File: src/rtl/demux_sched_pkg.sv
// Shared types and constants for the demux_lane_sched controller and its lane registers.
package demux_sched_pkg;

    typedef enum logic [1:0] {
        ST_INIT  = 2'd0,
        ST_RUN   = 2'd1,
        ST_PAUSE = 2'd2
    } state_e;

    localparam logic LANE0 = 1'b0;
    localparam logic LANE1 = 1'b1;
    localparam int   CNT_W = 8;

    // A lane can take a new word when it is empty or its word leaves this cycle.
    function automatic logic lane_free(input logic valid, input logic drain);
        return !valid || drain;
    endfunction

endpackage

File: src/rtl/demux_lane_reg.sv
// Per-lane output holding register: loads a steered word, drains on consumer ready,
// and holds both valid and data steady while the consumer stalls.
module demux_lane_reg
    import demux_sched_pkg::*;
#(
    parameter int DATA_W = 4
) (
    input  logic              clk,
    input  logic              reset,
    input  logic              load,
    input  logic [DATA_W-1:0] load_data,
    input  logic              drain,
    output logic              valid,
    output logic [DATA_W-1:0] data,
    output logic              free
);

    logic              valid_r;
    logic [DATA_W-1:0] data_r;

    // Load wins over drain so a word arriving while the old one leaves costs no bubble.
    always_ff @(posedge clk) begin
        if (reset) begin
            valid_r <= 1'b0;
            data_r  <= '0;
        end else if (load) begin
            valid_r <= 1'b1;
            data_r  <= load_data;
        end else if (drain) begin
            valid_r <= 1'b0;
            data_r  <= data_r;
        end else begin
            valid_r <= valid_r;
            data_r  <= data_r;
        end
    end

    assign valid = valid_r;
    assign data  = data_r;
    assign free  = lane_free(valid_r, drain);

endmodule

File: src/rtl/demux_lane_sched.sv
// 1:2 word demux controller: lane pointer, start-up delay, pause/resume and stall flag.
// Optional per-lane handshake counters are built when LANE_STATS_EN is defined.
module demux_lane_sched
    import demux_sched_pkg::*;
#(
    parameter int DATA_W      = 4,
    parameter int STRICT_ALT  = 1,
    parameter int INIT_CYCLES = 4,
    parameter int STALL_MAX   = 15
) (
    input  logic              clk_4f,
    input  logic              reset,
    input  logic              enable,
    input  logic              valid_in,
    input  logic [DATA_W-1:0] data_in,
    output logic              ready_out,
    output logic              valid_out0,
    output logic [DATA_W-1:0] data_out0,
    input  logic              ready_in0,
    output logic              valid_out1,
    output logic [DATA_W-1:0] data_out1,
    input  logic              ready_in1,
    output logic              active_lane,
    output logic              stall_err
`ifdef LANE_STATS_EN
    ,
    output logic [CNT_W-1:0]  cnt_lane0,
    output logic [CNT_W-1:0]  cnt_lane1
`endif
);

    localparam logic [7:0] INIT_LAST = 8'(INIT_CYCLES - 1);
    localparam logic [7:0] STALL_LIM = 8'(STALL_MAX);

    state_e     state_r;
    logic [7:0] init_cnt_r;
    logic       active_lane_r;
    logic [7:0] stall_cnt_r;
    logic       stall_err_r;

    logic free0_s;
    logic free1_s;
    logic free_active_s;
    logic free_other_s;
    logic avail_s;
    logic ready_s;
    logic accept_s;
    logic chosen_s;
    logic load0_s;
    logic load1_s;

    // Intake decision: which lane is usable and whether upstream may transfer.
    always_comb begin
        free_active_s = 1'b0;
        free_other_s  = 1'b0;
        avail_s       = 1'b0;
        chosen_s      = LANE0;
        if (active_lane_r == LANE1) begin
            free_active_s = free1_s;
            free_other_s  = free0_s;
        end else begin
            free_active_s = free0_s;
            free_other_s  = free1_s;
        end
        if (STRICT_ALT != 0) begin
            avail_s = free_active_s;
        end else begin
            avail_s = free_active_s || free_other_s;
        end
        // In strict mode an accept implies the pointed lane is free, so the fallback never fires.
        if (free_active_s) begin
            chosen_s = active_lane_r;
        end else begin
            chosen_s = ~active_lane_r;
        end
    end

    assign ready_s  = (state_r == ST_RUN) && enable && avail_s;
    assign accept_s = valid_in && ready_s;
    assign load0_s  = accept_s && (chosen_s == LANE0);
    assign load1_s  = accept_s && (chosen_s == LANE1);

    // Controller FSM: start-up delay, then run/pause following enable.
    always_ff @(posedge clk_4f) begin
        if (reset) begin
            state_r    <= ST_INIT;
            init_cnt_r <= 8'd0;
        end else begin
            case (state_r)
                ST_INIT: begin
                    if (init_cnt_r == INIT_LAST) begin
                        state_r    <= ST_RUN;
                        init_cnt_r <= init_cnt_r;
                    end else begin
                        state_r    <= ST_INIT;
                        init_cnt_r <= init_cnt_r + 8'd1;
                    end
                end
                ST_RUN: begin
                    init_cnt_r <= init_cnt_r;
                    if (!enable) begin
                        state_r <= ST_PAUSE;
                    end else begin
                        state_r <= ST_RUN;
                    end
                end
                ST_PAUSE: begin
                    init_cnt_r <= init_cnt_r;
                    if (enable) begin
                        state_r <= ST_RUN;
                    end else begin
                        state_r <= ST_PAUSE;
                    end
                end
                default: begin
                    state_r    <= ST_INIT;
                    init_cnt_r <= 8'd0;
                end
            endcase
        end
    end

    // Lane pointer moves to the lane opposite the one just loaded.
    always_ff @(posedge clk_4f) begin
        if (reset) begin
            active_lane_r <= LANE0;
        end else if (accept_s) begin
            active_lane_r <= ~chosen_s;
        end else begin
            active_lane_r <= active_lane_r;
        end
    end

    // Stall detection: counts consecutive blocked cycles in RUN; the flag is sticky.
    always_ff @(posedge clk_4f) begin
        if (reset) begin
            stall_cnt_r <= 8'd0;
            stall_err_r <= 1'b0;
        end else if ((state_r == ST_RUN) && valid_in && !ready_s) begin
            if (stall_cnt_r != STALL_LIM) begin
                stall_cnt_r <= stall_cnt_r + 8'd1;
            end else begin
                stall_cnt_r <= stall_cnt_r;
            end
            if (stall_cnt_r == (STALL_LIM - 8'd1)) begin
                stall_err_r <= 1'b1;
            end else begin
                stall_err_r <= stall_err_r;
            end
        end else if (!valid_in || accept_s) begin
            stall_cnt_r <= 8'd0;
            stall_err_r <= stall_err_r;
        end else begin
            stall_cnt_r <= stall_cnt_r;
            stall_err_r <= stall_err_r;
        end
    end

    demux_lane_reg #(.DATA_W(DATA_W)) u_lane0 (
        .clk       (clk_4f),
        .reset     (reset),
        .load      (load0_s),
        .load_data (data_in),
        .drain     (ready_in0),
        .valid     (valid_out0),
        .data      (data_out0),
        .free      (free0_s)
    );

    demux_lane_reg #(.DATA_W(DATA_W)) u_lane1 (
        .clk       (clk_4f),
        .reset     (reset),
        .load      (load1_s),
        .load_data (data_in),
        .drain     (ready_in1),
        .valid     (valid_out1),
        .data      (data_out1),
        .free      (free1_s)
    );

`ifdef LANE_STATS_EN
    logic [CNT_W-1:0] cnt_lane0_r;
    logic [CNT_W-1:0] cnt_lane1_r;

    // Handshake counters per lane, wrapping naturally at the counter width.
    always_ff @(posedge clk_4f) begin
        if (reset) begin
            cnt_lane0_r <= '0;
            cnt_lane1_r <= '0;
        end else begin
            if (valid_out0 && ready_in0) begin
                cnt_lane0_r <= cnt_lane0_r + CNT_W'(1);
            end else begin
                cnt_lane0_r <= cnt_lane0_r;
            end
            if (valid_out1 && ready_in1) begin
                cnt_lane1_r <= cnt_lane1_r + CNT_W'(1);
            end else begin
                cnt_lane1_r <= cnt_lane1_r;
            end
        end
    end

    assign cnt_lane0 = cnt_lane0_r;
    assign cnt_lane1 = cnt_lane1_r;
`endif

    assign ready_out   = ready_s;
    assign active_lane = active_lane_r;
    assign stall_err   = stall_err_r;

endmodule
File: config.mk
export PLATFORM = ihp-sg13g2
export DESIGN_NAME = demux_lane_sched
export DESIGN_NICKNAME = d
export VERILOG_FILES = /design/src/rtl/demux_sched_pkg.sv /design/src/rtl/demux_lane_reg.sv /design/src/rtl/demux_lane_sched.sv
export SDC_FILE = /design/constraint.sdc
export NUM_CORES = 1
export LEC_CHECK = 0
export BUFFER_PORTS_ARGS = -buffer_cell sg13g2_buf_1
export CAP_MARGIN = 20
export CORE_UTILIZATION = 40
export DETAILED_ROUTE_END_ITERATION = 6
export PLACE_DENSITY = 0.61
export SLEW_MARGIN = 20
export SYNTH_ARGS = -nofsm -noshare
export SYNTH_HDL_FRONTEND = slang
export SYNTH_SLANG_ARGS = --single-unit
export TNS_END_PERCENT = 20
File: constraint.sdc
create_clock -name clk_4f -period 1.93 [get_ports clk_4f]
set_input_delay 0.0965 -clock clk_4f [delete_from_list [all_inputs] [get_ports clk_4f]]
set_output_delay 0.0965 -clock clk_4f [all_outputs]
set_load 0.01 [all_outputs]
==> After elaboration in Yosys (flattened, before gate mapping) <==
Index checks and enable logic that the tools add are counted.
{ "op_classes": {"shifts": 0, "div": 0, "n_mux": 14, "multipliers": 0, "add_sub_neg": 2, "reduce_logical": 22, "order_cmp": 0, "n_eq_ne": 7, "n_bitwise": 3} }
{ "ops": {"columns": ["operator", "n"], "rows": [
  ["2-to-1 mux 8 bit", 4],
  ["adder 8 x 1 -> 8 bit (second input constant)", 2],
  ["one-hot mux 8 bit (2 select lines)", 1],
  ["== test 8 x 2 -> 1 bit (second input constant)", 1],
  ["== test 8 x 4 -> 1 bit (second input constant)", 1],
  ["!= test 8 x 4 -> 1 bit (second input constant)", 1],
  ["logical AND 1 bit", 7],
  ["2-to-1 mux 1 bit", 7],
  ["AND reduction 2 bit", 3],
  ["nonzero test 2 bit", 3],
  ["zero test 1 bit", 4],
  ["one-hot mux 2 bit (2 select lines)", 1],
  ["logical OR 1 bit", 3],
  ["inverter 1 bit", 3],
  ["== test 2 x 1 -> 1 bit (second input constant)", 1],
  ["== test 2 bit (second input constant)", 1],
  ["zero test 2 bit", 1],
  ["2-to-1 mux 2 bit", 1],
  ["!= test 2 x 1 -> 1 bit (second input constant)", 1],
  ["!= test 2 bit (second input constant)", 1],
  ["OR reduction 2 bit", 1]
]} }
{ "totals": {"in_bits": 10, "ff_bits": 30, "output_inout_bits": 13, "elab_cells": 57, "mem_bits_ro": 0, "ram_bits": 0, "n_memories": 0, "latchBits": 0} }

==> Depth between registers and ports, before layout <==
Gate-level depths: netlist of run 1.
{ "logic_depth": {"word_depth": 8, "depth_mapped": 6, "depth_no_buf": 4} }

==> Hierarchy <==
From an unflattened synthesis of run 1, not the netlist that was laid out.
{ "unflattened": {"cells_unflattened": 173, "area_unflattened_um2": 2852.2} }
{ "modules_own_cells": {"columns": ["module", "seq_area_each_um2", "area_per_inst_um2", "n_inst", "cells_each"], "rows": [
  ["demux_lane_sched", 979.8, 2075.7, 1, 131],
  ["demux_lane_reg", 244.9, 388.3, 2, 21]
]} }

==> Least setup slack after synthesis of run 1 <==
OpenSTA, ideal clock, no wires.
{ "synth_path": {"kind": "flip-flop to flip-flop", "start": "register state_r[1]", "end": "register u_lane1.data_r[0], in the netlist u_lane1.data[0]", "n_path_buf": 0, "required_ns": 1.804, "arrival_time_ns": 0.819, "path_slack_ns": 0.985, "setup_ns": 0.126, "period_less_slack_ns": 0.945, "path_stages_with_launch": 5, "cell_sequence": "dfrbpq_1 -> nand3b_1 -> nor4_2 -> nand2b_1 -> a21oi_1"} }
{ "synth_between": {"elab_chain_len": 5} }
{ "synth_rtl": {"columns": ["item", "line", "rtl"], "rows": [
  ["start: declaration", "demux_lane_sched.sv:35", "state_e state_r;"],
  ["start signal: assignment", "demux_lane_sched.sv:86", "state_r <= ST_INIT;"],
  ["start signal: assignment", "demux_lane_sched.sv:92", "state_r <= ST_RUN;"],
  ["start signal: assignment", "demux_lane_sched.sv:95", "state_r <= ST_INIT;"],
  ["== test 2 x 1 -> 1 bit", "demux_lane_sched.sv:78", "assign ready_s = (state_r == ST_RUN) && enable && avail_s;"],
  ["logical AND 1 bit (2 in a row)", "demux_lane_sched.sv:78", null],
  ["logical AND 1 bit", "demux_lane_sched.sv:79", "assign accept_s = valid_in && ready_s;"],
  ["logical AND 1 bit", "demux_lane_sched.sv:81", "assign load1_s = accept_s && (chosen_s == LANE1);"],
  ["end signal: assignment", "demux_lane_reg.sv:28", "data_r <= load_data;"],
  ["end signal: assignment", "demux_lane_reg.sv:31", "data_r <= data_r;"],
  ["end signal: assignment", "demux_lane_reg.sv:34", "data_r <= data_r;"],
  ["end: declaration", "demux_lane_reg.sv:19", "logic [DATA_W-1:0] data_r;"]
]} }
No other way between the ends.
A chain may end at the register's enable or synchronous reset.

==> Worst setup path in the final report of run 1 <==
{ "layout_path": {"start": "register state_r[1]", "end": "register stall_cnt_r[6]"} }
{ "layout_between": {"elab_chain_len": 7, "word_cells_on_any_way": 12, "cone_classes": "eq/ne: 2; mux: 1; reduce/logical: 9"} }
{ "layout_rtl": {"columns": ["item", "line", "rtl"], "rows": [
  ["== test 2 x 1 -> 1 bit (*)", "demux_lane_sched.sv:78, demux_lane_sched.sv:139", null],
  ["logical AND 1 bit (2 in a row)", "demux_lane_sched.sv:78", null],
  ["zero test 1 bit / logical AND 1 bit (equally long branches)", "demux_lane_sched.sv:139, demux_lane_sched.sv:79", null],
  ["logical AND 1 bit / logical OR 1 bit (equally long branches)", "demux_lane_sched.sv:139, demux_lane_sched.sv:150", null],
  ["!= test 2 x 1 -> 1 bit (no line) / nonzero test 2 bit (equally long branches)", null, null],
  ["AND reduction 2 bit (no line)", null, null],
  ["end signal: assignment", "demux_lane_sched.sv:141", "stall_cnt_r <= stall_cnt_r + 8'd1;"],
  ["end signal: assignment", "demux_lane_sched.sv:143", "stall_cnt_r <= stall_cnt_r;"],
  ["end signal: assignment", "demux_lane_sched.sv:154", "stall_cnt_r <= stall_cnt_r;"],
  ["end: declaration", "demux_lane_sched.sv:38", "logic [7:0] stall_cnt_r;"]
]} }
Mark *: on every way between the ends. The rest lies on a longest branch, timed or not.

==> impl_metrics.env, run 1 <==
export IMPL_status="finished clean"
export IMPL_yosysSeqAreaShare_pct=48.0
export IMPL_io_pins=23
export IMPL_dp_hpwl_microns=4180
export IMPL_root_buffer="buf_4"
export IMPL_arrival_ns=1.37
export IMPL_numCtsBuffers=9
export IMPL_dr_pass1_iters=4
export IMPL_clock_latency_ns=0.22
export IMPL_cp_max_fo=7
export IMPL_critPathKind="flop to flop"
export IMPL_avgSynthCellArea_sq_um=14.8
export IMPL_end_kind="flop"
export IMPL_min_period_ns=1.28
export IMPL_overflow=0
export IMPL_antenna_left=0
export IMPL_p_clk_share_pct=25.5
export IMPL_p_per_area_mw_per_mm2=347
export IMPL_p_comb_share_pct=5.1
export IMPL_wl_microns=5400
export IMPL_cts_resized=0
export IMPL_hold_violations=0
export IMPL_hold_buffers=0
export IMPL_drtIter0Drc=80
export IMPL_ys_seq_elements=30
export IMPL_power_switching_w=0.000195
export IMPL_slew_violations=0
export IMPL_synthTopCellsByArea="dfrbpq_1 (48%), a21oi_1 (6.2%), nand2_1 (5.7%)"
export IMPL_fmaxAchievable_ghz=0.783
export IMPL_layout_commonest_cell="buf_1"
export IMPL_start_util_pct=42.3
export IMPL_p_leak_nw=236
export IMPL_wl_metal2_microns=2550
export IMPL_nets=279
export IMPL_final_cell_area_sq_mm=0.00358
export IMPL_syn_inst=206
export IMPL_yosys_area_top_type_share_pct=48.0
export IMPL_die_x_microns=122
export IMPL_drt_drc_violations_left=0
export IMPL_wire_per_inst_microns=20.1
export IMPL_vias_per_cell=5.71
export IMPL_required_ns=2.02
export IMPL_hold_depth=3
export IMPL_p_sw_share_pct=15.7
export IMPL_cts_sinks=30
export IMPL_clk_path_buf_depth=2
export IMPL_final_cell_mix="buf_1 (31), dfrbpq_1 (30), tiehi (30), nand2_1 (24), a21oi_1 (21)"
export IMPL_yosysTopAreaCell="dfrbpq_1"
export IMPL_antennaDiodeCount=0
export IMPL_period_share_pct=66.1
export IMPL_grt_pass1_wl_microns=9100
export IMPL_vias=1536
export IMPL_p_int_w=0.00105
export IMPL_track_usage_pct=5.33
export IMPL_drive_above_1_share_pct=3.72
export IMPL_ff2ff_path_depth=4
export IMPL_drv_cap=0
export IMPL_nWellTaps=0
export IMPL_finClkSkew_ns=0.00366
export IMPL_place_inst=258
export IMPL_yosys_warnings=1
export IMPL_sequentialPowerShare_pct=69.4
export IMPL_cts_htree_levels=3
export IMPL_final_cells=269
export IMPL_die_y_microns=122
export IMPL_num_rows=22
export IMPL_dpl_cell_area_sq_mm=0.00343
export IMPL_ir_drop_mv=1.88
export IMPL_hold_path_class="input port to flop"
export IMPL_setup_tns_ns=0
export IMPL_tightest_slew_ns=0.486
export IMPL_grt_pass1_vias=1623
export IMPL_dr_wl_metal3_microns=2710
export IMPL_syn_area_sq_mm=0.00306
export IMPL_port_buffers=22
export IMPL_grt_max_degree=9
export IMPL_antenna_found_initial=0
export IMPL_cts_setup_buffers=0
export IMPL_die_area_sq_mm=0.0150
export IMPL_gp_congestion=0.479
export IMPL_dr_wl_metal4_microns=138
export IMPL_grt_setup_unrepaired="no"
export IMPL_holdWs_ns=0.0550
export IMPL_finalSetupViolCount=0
export IMPL_path_clk_slew_ns=0.04
export IMPL_max_slew_margin_rel_pct=80.6
export IMPL_drv_fanout=0
export IMPL_area_delta_synth_final_pct=16.9
export IMPL_fp_coreArea_sq_mm=0.00722
export IMPL_start_kind="flop"
export IMPL_cts_tree="built"
export IMPL_yosysUniqueCellTypes=26
==> cell families (layout without fill, tap and decap cells) <==
group | count (synthesis) | in the layout | share of synthesized area, %
buffers and inverters | 21 | 55 | 4.27
AO/OA/AOI/OAI | 46 | 46 | 14.4
other | 1 | 30 | 0.237
flip-flops | 30 | 30 | 48.0
multiplexers | 1 | 1 | 0.593
XOR/XNOR | 2 | 2 | 0.949
AND/OR/NAND/NOR | 105 | 105 | 31.5
==> metal layers <==
metal / part of all wire [%] / global-route usage (%) / up-vias
Metal5: 0 / 0 / -
Metal4: 2.6 / 0.0309 / 0
Metal3: 50 / 9.25 / 23
Metal2: 47 / 12.4 / 669
Metal1: - / - / 844
==> critical path, cell delays in order, from the launching register on <==
cell and delay [ns]:
dfrbpq_1 0.23, nand3b_1 0.25, a221oi_1 0.40, nand4_1 0.20
o21ai_1 0.07
==> power by group through the flow <==
stage / combinational [W] / sequential, W / clock [W]
2_1_floorplan: 0.0000442 / 0.000868 / 0
3_3_place_gp: 0.0000631 / 0.000870 / 0
3_5_place_dp: 0.0000632 / 0.000870 / 0
4_1_cts: 0.0000637 / 0.000861 / 0.000332
5_1_grt: 0.0000737 / 0.000861 / 0.000361
6_report: 0.0000640 / 0.000861 / 0.000316
==> synth_stat cells <==
| cell | instances |
|---|---|
| dfrbpq_1 | 30 |
| tiehi | 1 |
| nand2b_1 | 10 |
| nand2_1 | 24 |
| o21ai_1 | 18 |
| mux2_1 | 1 |
| nor4_2 | 1 |
| nor2b_1 | 5 |
| a22oi_1 | 4 |
| a221oi_1 | 3 |
| a21oi_1 | 21 |
| nand3_1 | 10 |
| and3_1 | 3 |
| nand3b_1 | 2 |
| or3_1 | 2 |
| nor2_1 | 11 |
| or4_1 | 2 |
| buf_2 | 1 |
| and2_1 | 8 |
| nand4_1 | 9 |
| xnor2_1 | 2 |
| nor3_1 | 10 |
| inv_1 | 13 |
| or2_1 | 3 |
| buf_1 | 7 |
| nor4_1 | 5 |
==> state kept, by name (all words and copies together), names as in the netlist <==
name,flops
active_lane,1
init_cnt_r,8
stall_cnt_r,8
stall_err,1
state_r,2
u_lane0.data,4
u_lane0.valid,1
u_lane1.data,4
u_lane1.valid,1
==> area by class of cell <==
type / instances / area (sq um)
fillers: 449 / 3650
clock buffers: 9 / 131
multi-input cells: 154 / 1450
repair buffers: 31 / 225
flip-flops and latches: 30 / 1470
tie cells: 30 / 218
clock inverters: 2 / 10.9
inverters: 13 / 70.8
==> path summary, 6_finish.rpt <==
kind                    from         endpoint  slack, ns
setup / recovery  state_r[1]   stall_cnt_r[6]       0.65
hold / removal    data_in[0]  u_lane1.data[0]       0.05
setup reg to reg  state_r[1]   stall_cnt_r[6]       0.65
hold reg to reg    stall_err        stall_err       0.29
==> metrics by stage <==
step	util (%)	setup slack, ns	power (W)
floorplan	-	0.985	0.000912
global placement	47.5	0.694	0.000933
detailed placement	47.5	0.645	0.000934
CTS	49.5	0.629	0.00126
global route	49.5	0.521	0.00130
finish	49.5	0.653	0.00124
(Power assumes the default switching activity.)
==> run 2, diff against run 1 <==
ABC_AREA = 1   (was unset)
PLACE_DENSITY = 0.62   (was 0.61)
clock period = 1.2 ns   (was 1.93 ns; I/O delays follow)
==> impl_metrics.env, run 2 <==
export IMPL_status="finished clean"
export IMPL_cts_setup_buffers=0
export IMPL_cts_tree="built"
export IMPL_yosys_warnings=1
export IMPL_grt_max_degree=9
export IMPL_num_rows=22
export IMPL_vias=1322
export IMPL_nets=280
export IMPL_port_buffers=22
export IMPL_clock_latency_ns=0.21
export IMPL_ys_seq_elements=30
export IMPL_fp_coreArea_sq_mm=0.00719
export IMPL_setup_tns_ns=0
export IMPL_clk_path_buf_depth=2
export IMPL_final_util_pct=49.1
export IMPL_p_per_area_mw_per_mm2=584
export IMPL_track_usage_pct=5.05
export IMPL_syn_area_sq_mm=0.00301
export IMPL_finalSetupViolCount=0
export IMPL_setup_slack_ns=0.151
export IMPL_drv_cap=0
export IMPL_period_share_pct=87.4
export IMPL_min_period_ns=1.05
export IMPL_die_x_microns=122
export IMPL_fill_cells=455
export IMPL_drv_fanout=0
export IMPL_cp_max_fo=7
export IMPL_path_clk_slew_ns=0.04
export IMPL_max_slew_margin_rel_pct=91.3
export IMPL_overflow=0
export IMPL_required_ns=1.28
export IMPL_synthTopCellsByArea="dfrbpq_1 (49%), nand2_1 (9.7%), a21oi_1 (6.0%)"
export IMPL_tightest_slew_ns=0.219
export IMPL_place_ws_ns=0.156
export IMPL_die_y_microns=122
export IMPL_final_cell_mix="nand2_1 (40), dfrbpq_1 (30), tiehi (30), buf_1 (26), inv_1 (23)"
export IMPL_drive_above_1_share_pct=14.8
export IMPL_hold_buffers=0
export IMPL_finClkSkew_ns=0.00474
export IMPL_drt_drc_violations_left=0
export IMPL_grt_pass1_wl_microns=8070
export IMPL_critPathKind="flop to flop"
export IMPL_die_area_sq_mm=0.0148
export IMPL_antenna_found_initial=0
export IMPL_numCtsBuffers=9
export IMPL_wire_per_inst_microns=17.8
export IMPL_syn_inst=207
export IMPL_p_leak_nw=232
export IMPL_avgSynthCellArea_sq_um=14.5
export IMPL_grt_pass1_vias=1459
export IMPL_yosysUniqueCellTypes=24
export IMPL_antenna_left=0
export IMPL_dr_pass1_iters=4
export IMPL_wl_microns=4810
export IMPL_layout_commonest_cell="nand2_1"
export IMPL_fmaxAchievable_ghz=0.953
export IMPL_slew_violations=0
export IMPL_cts_resized=0
export IMPL_yosys_area_top_type_share_pct=48.9
export IMPL_drtIter0Drc=43
export IMPL_synth_common_cells="nand2_1 (40), dfrbpq_1 (30), nor2_1 (22), inv_1 (21), a21oi_1 (20)"
export IMPL_arrival_ns=1.13
export IMPL_holdWs_ns=0.0370
export IMPL_area_delta_synth_final_pct=17.3
export IMPL_cts_htree_levels=3
export IMPL_dp_hpwl_microns=3720
export IMPL_grt_setup_unrepaired="no"
export IMPL_antennaDiodeCount=0
export IMPL_hold_path_class="input port to flop"
export IMPL_ir_drop_mv=5.58
export IMPL_synth_top_flop_cell="dfrbpq_1"
export IMPL_post_synth_top_count_cell="nand2_1"
export IMPL_yosysSeqAreaShare_pct=48.9
export IMPL_vias_per_cell=4.90
export IMPL_start_util_pct=41.8
export IMPL_cts_sinks=30
export IMPL_end_kind="flop"
export IMPL_hold_violations=0
export IMPL_yosysTopAreaCell="dfrbpq_1"
export IMPL_start_kind="flop"
export IMPL_io_pins=23
export IMPL_gp_congestion=0.500
export IMPL_nWellTaps=0
export IMPL_top_regs="init_cnt_r (8), stall_cnt_r (8)"
export IMPL_root_buffer="buf_4"
## run 2: cell types whose count changed after synthesis, moves of 6 or more
cell / change
nor2_1: +11
nor3_2: +6
nand4_1: -8
nand2_1: +16
nand2b_1: -8
inv_1: +8
o21ai_1: -15
nor2_2: +12
and2_1: -8
nand2_2: +6
## run 2: final cells by class
class | instances | area, sq um | area share (%)
clock buffer | 9 | 131 | 3.71
multi-input combinational | 147 | 1350 | 38.4
inverter | 26 | 154 | 4.37
timing repair buffer | 26 | 189 | 5.35
clock inverter | 2 | 10.9 | 0.309
sequential | 30 | 1470 | 41.7
tie | 30 | 218 | 6.18
## run 2: per-layer routing
layer / GRT usage [%] / wire (microns) / up-vias / part of all wire [%]
Metal2: 12.6 / 2540 / 530 / 53
Metal1: - / - / 783 / -
Metal5: 0 / 0 / - / 0
Metal3: 8.11 / 2170 / 9 / 45
Metal4: 0 / 92 / 0 / 1.9
## run 2: final timing paths
| kind | start | to | slack, ns | cells after the start |
|---|---|---|---|---|
| max | stall_cnt_r[1] | stall_cnt_r[2] | 0.15 | 8 |
| min | data_in[0] | u_lane0.data[0] | 0.04 | 3 |
| max reg2reg | stall_cnt_r[1] | stall_cnt_r[2] | 0.15 | 8 |
| min reg2reg | stall_err | stall_err | 0.29 | 2 |
## run 2: kinds of logic (layout without fill, tap and decap cells)
logic type	count (synthesis)	after routing	synth area share, %
AND/OR/NAND/NOR	117	117	34.7
flip-flops	30	30	48.9
buffers and inverters	29	63	5.85
AO/OA/AOI/OAI	24	24	7.42
XOR/XNOR	6	6	2.90
other	1	30	0.241
## run 2: critical path, stage by stage (launching register included)
cell and delay (ns):
dfrbpq_1 0.23, nand2_2 0.09, nor2_2 0.11, nand2_1 0.09
nand2_1 0.04, nand2_1 0.06, nor2_2 0.14, nand2_1 0.08
a21oi_1 0.07
## run 2: stage by stage
stage	cells	area, sq um	power (W)
after floorplan	236	3220	0.00152
after global placement	259	3380	0.00156
after detailed placement	259	3380	0.00156
after CTS	270	3530	0.00209
after global routing	270	3530	0.00215
final	270	3530	0.00206
## run 2: report_power, final
| group | switching, W | internal, W | total, W |
|---|---|---|---|
| clock network | 0.000237 | 0.000279 | 0.000515 |
| logic | 0.0000948 | 0.0000450 | 0.000140 |
| registers | 0.0000149 | 0.00139 | 0.00140 |
==> run 3, diff against run 2 <==
BUFFER_PORTS_ARGS = unset   (was -buffer_cell sg13g2_buf_1)
CORE_ASPECT_RATIO = 0.7   (was unset)
DONT_BUFFER_PORTS = 1   (was unset)
PLACE_DENSITY = 0.58   (was 0.62)
==> impl_metrics.env, run 3 (synthesized netlist as in run 2, its figures left out) <==
export IMPL_status="finished clean"
export IMPL_fmaxAchievable_ghz=0.976
export IMPL_drt_drc_violations_left=0
export IMPL_grt_pass1_wl_microns=8190
export IMPL_drv_cap=0
export IMPL_start_util_pct=42.8
export IMPL_arrival_ns=1.12
export IMPL_cts_htree_levels=3
export IMPL_nets=271
export IMPL_grt_max_degree=27
export IMPL_track_usage_pct=5.21
export IMPL_hold_violations=0
export IMPL_io_pins=23
export IMPL_nWellTaps=0
export IMPL_multi_input_area_sq_mm=0.00135
export IMPL_slew_violations=0
export IMPL_finClkSkew_ns=0.00539
export IMPL_ir_drop_mv=6.79
export IMPL_area_delta_synth_final_pct=17.5
export IMPL_grt_setup_unrepaired="no"
export IMPL_p_leak_nw=225
export IMPL_fill_cells=437
export IMPL_dpl_cell_area_sq_mm=0.00323
export IMPL_min_period_ns=1.03
export IMPL_max_slew_margin_rel_pct=91.4
export IMPL_holdWs_ns=0.0671
export IMPL_setup_tns_ns=0
export IMPL_final_util_pct=50.3
export IMPL_p_comb_share_pct=7.0
export IMPL_finalSetupViolCount=0
export IMPL_power_switching_w=0.000356
export IMPL_wl_microns=5000
export IMPL_clock_latency_ns=0.22
export IMPL_antenna_found_initial=0
export IMPL_period_share_pct=85.4
export IMPL_path_clk_slew_ns=0.04
export IMPL_port_buffers=0
export IMPL_layout_commonest_cell="nand2_1"
export IMPL_gp_congestion=0.484
export IMPL_finalPower_w=0.00208
export IMPL_end_kind="flop"
export IMPL_final_cell_area_sq_mm=0.00353
export IMPL_vias=1359
export IMPL_vias_per_cell=5.21
export IMPL_p_sw_share_pct=17.1
export IMPL_p_int_w=0.00172
export IMPL_die_y_microns=108
export IMPL_cts_sinks=30
export IMPL_seq_area_sq_mm=0.00147
export IMPL_root_buffer="buf_4"
export IMPL_drtIter0Drc=64
export IMPL_top_regs="init_cnt_r (8), stall_cnt_r (8)"
export IMPL_final_cell_mix="nand2_1 (40), dfrbpq_1 (30), tiehi (30), inv_1 (23), nor2_1 (22)"
export IMPL_num_rows=18
export IMPL_drive_above_1_share_pct=15.3
export IMPL_dr_pass1_iters=4
export IMPL_antennaDiodeCount=0
export IMPL_critPathKind="flop to flop"
export IMPL_antenna_left=0
export IMPL_required_ns=1.29
export IMPL_cp_max_fo=7
export IMPL_tightest_slew_ns=0.214
export IMPL_p_clk_share_pct=25.4
export IMPL_hold_path_class="input port to flop"
export IMPL_wire_per_inst_microns=19.1
export IMPL_dp_hpwl_microns=3800
export IMPL_sequentialPowerShare_pct=67.6
export IMPL_numCtsBuffers=9
export IMPL_start_kind="flop"
export IMPL_overflow=0
export IMPL_fp_coreArea_sq_mm=0.00702
export IMPL_drv_fanout=0
export IMPL_die_area_sq_mm=0.0149
export IMPL_die_x_microns=139
export IMPL_grt_pass1_vias=1382
export IMPL_cts_tree="built"
export IMPL_p_per_area_mw_per_mm2=588
export IMPL_clk_path_buf_depth=2
[run 3: changes by cell type in the layout (fill, tap and decap cells not counted)]
cell and change:
dlygate4sd3_1 +8, buf_1 -17
[run 3: metal layers]
| layer | vias to the layer above | global-route usage, % | routed length, microns |
|---|---|---|---|
| Metal1 | 763 | - | - |
| Metal2 | 585 | 12.2 | 2550 |
| Metal3 | 11 | 9.13 | 2430 |
| Metal4 | 0 | 0 | 24 |
| Metal5 | - | 0 | 0 |
[run 3: layout make-up]
type | count | share of cell area [%]
multi-input combinational | 147 | 38.3
timing repair buffer | 17 | 5.55
sequential | 30 | 41.6
tie | 30 | 6.16
inverter | 26 | 4.37
clock buffer | 9 | 3.70
clock inverter | 2 | 0.308
[run 3: through the flow]
stage / worst slack, ns / instances
2_1_floorplan: 0.282 / 236
3_5_place_dp: 0.173 / 238
5_1_grt: 0.0144 / 261
6_report: 0.175 / 261
4_1_cts: 0.0968 / 256
3_3_place_gp: 0.193 / 238
[run 3: critical path, cell delays in order, from the launching register on]
cell      delay [ns]
dfrbpq_1        0.23
nand2_2         0.09
nor2_2          0.10
nand2_1         0.09
nand2_1         0.05
nand2_1         0.06
nor2_2          0.14
nand2_1         0.08
a21oi_1         0.07
[run 3: timing repair]
item | 4_1_cts | 5_1_grt
hold buffers | 7 | 1
gates resized for setup | 0 | 0
endpoints found under the hold margin | 28 | 1
setup buffers | 0 | 0
[run 3: power groups by stage]
stage | Sequential [W] | Clock [W] | Combinational [W]
after floorplan | 0.00142 | 0 | 0.000101
after global routing | 0.00141 | 0.000598 | 0.000165
after global placement | 0.00142 | 0 | 0.000117
final | 0.00140 | 0.000527 | 0.000146
after detailed placement | 0.00142 | 0 | 0.000116
after CTS | 0.00141 | 0.000549 | 0.000141
[run 3: final timing paths]
kind                                     start        endpoint  slack, ns  cells after the start
worst max-delay path            stall_cnt_r[1]  stall_cnt_r[1]       0.17                      8
worst min-delay path                  valid_in  stall_cnt_r[4]       0.07                      4
worst max register to register  stall_cnt_r[1]  stall_cnt_r[1]       0.17                      8
worst min register to register   init_cnt_r[1]   init_cnt_r[1]       0.31                      2
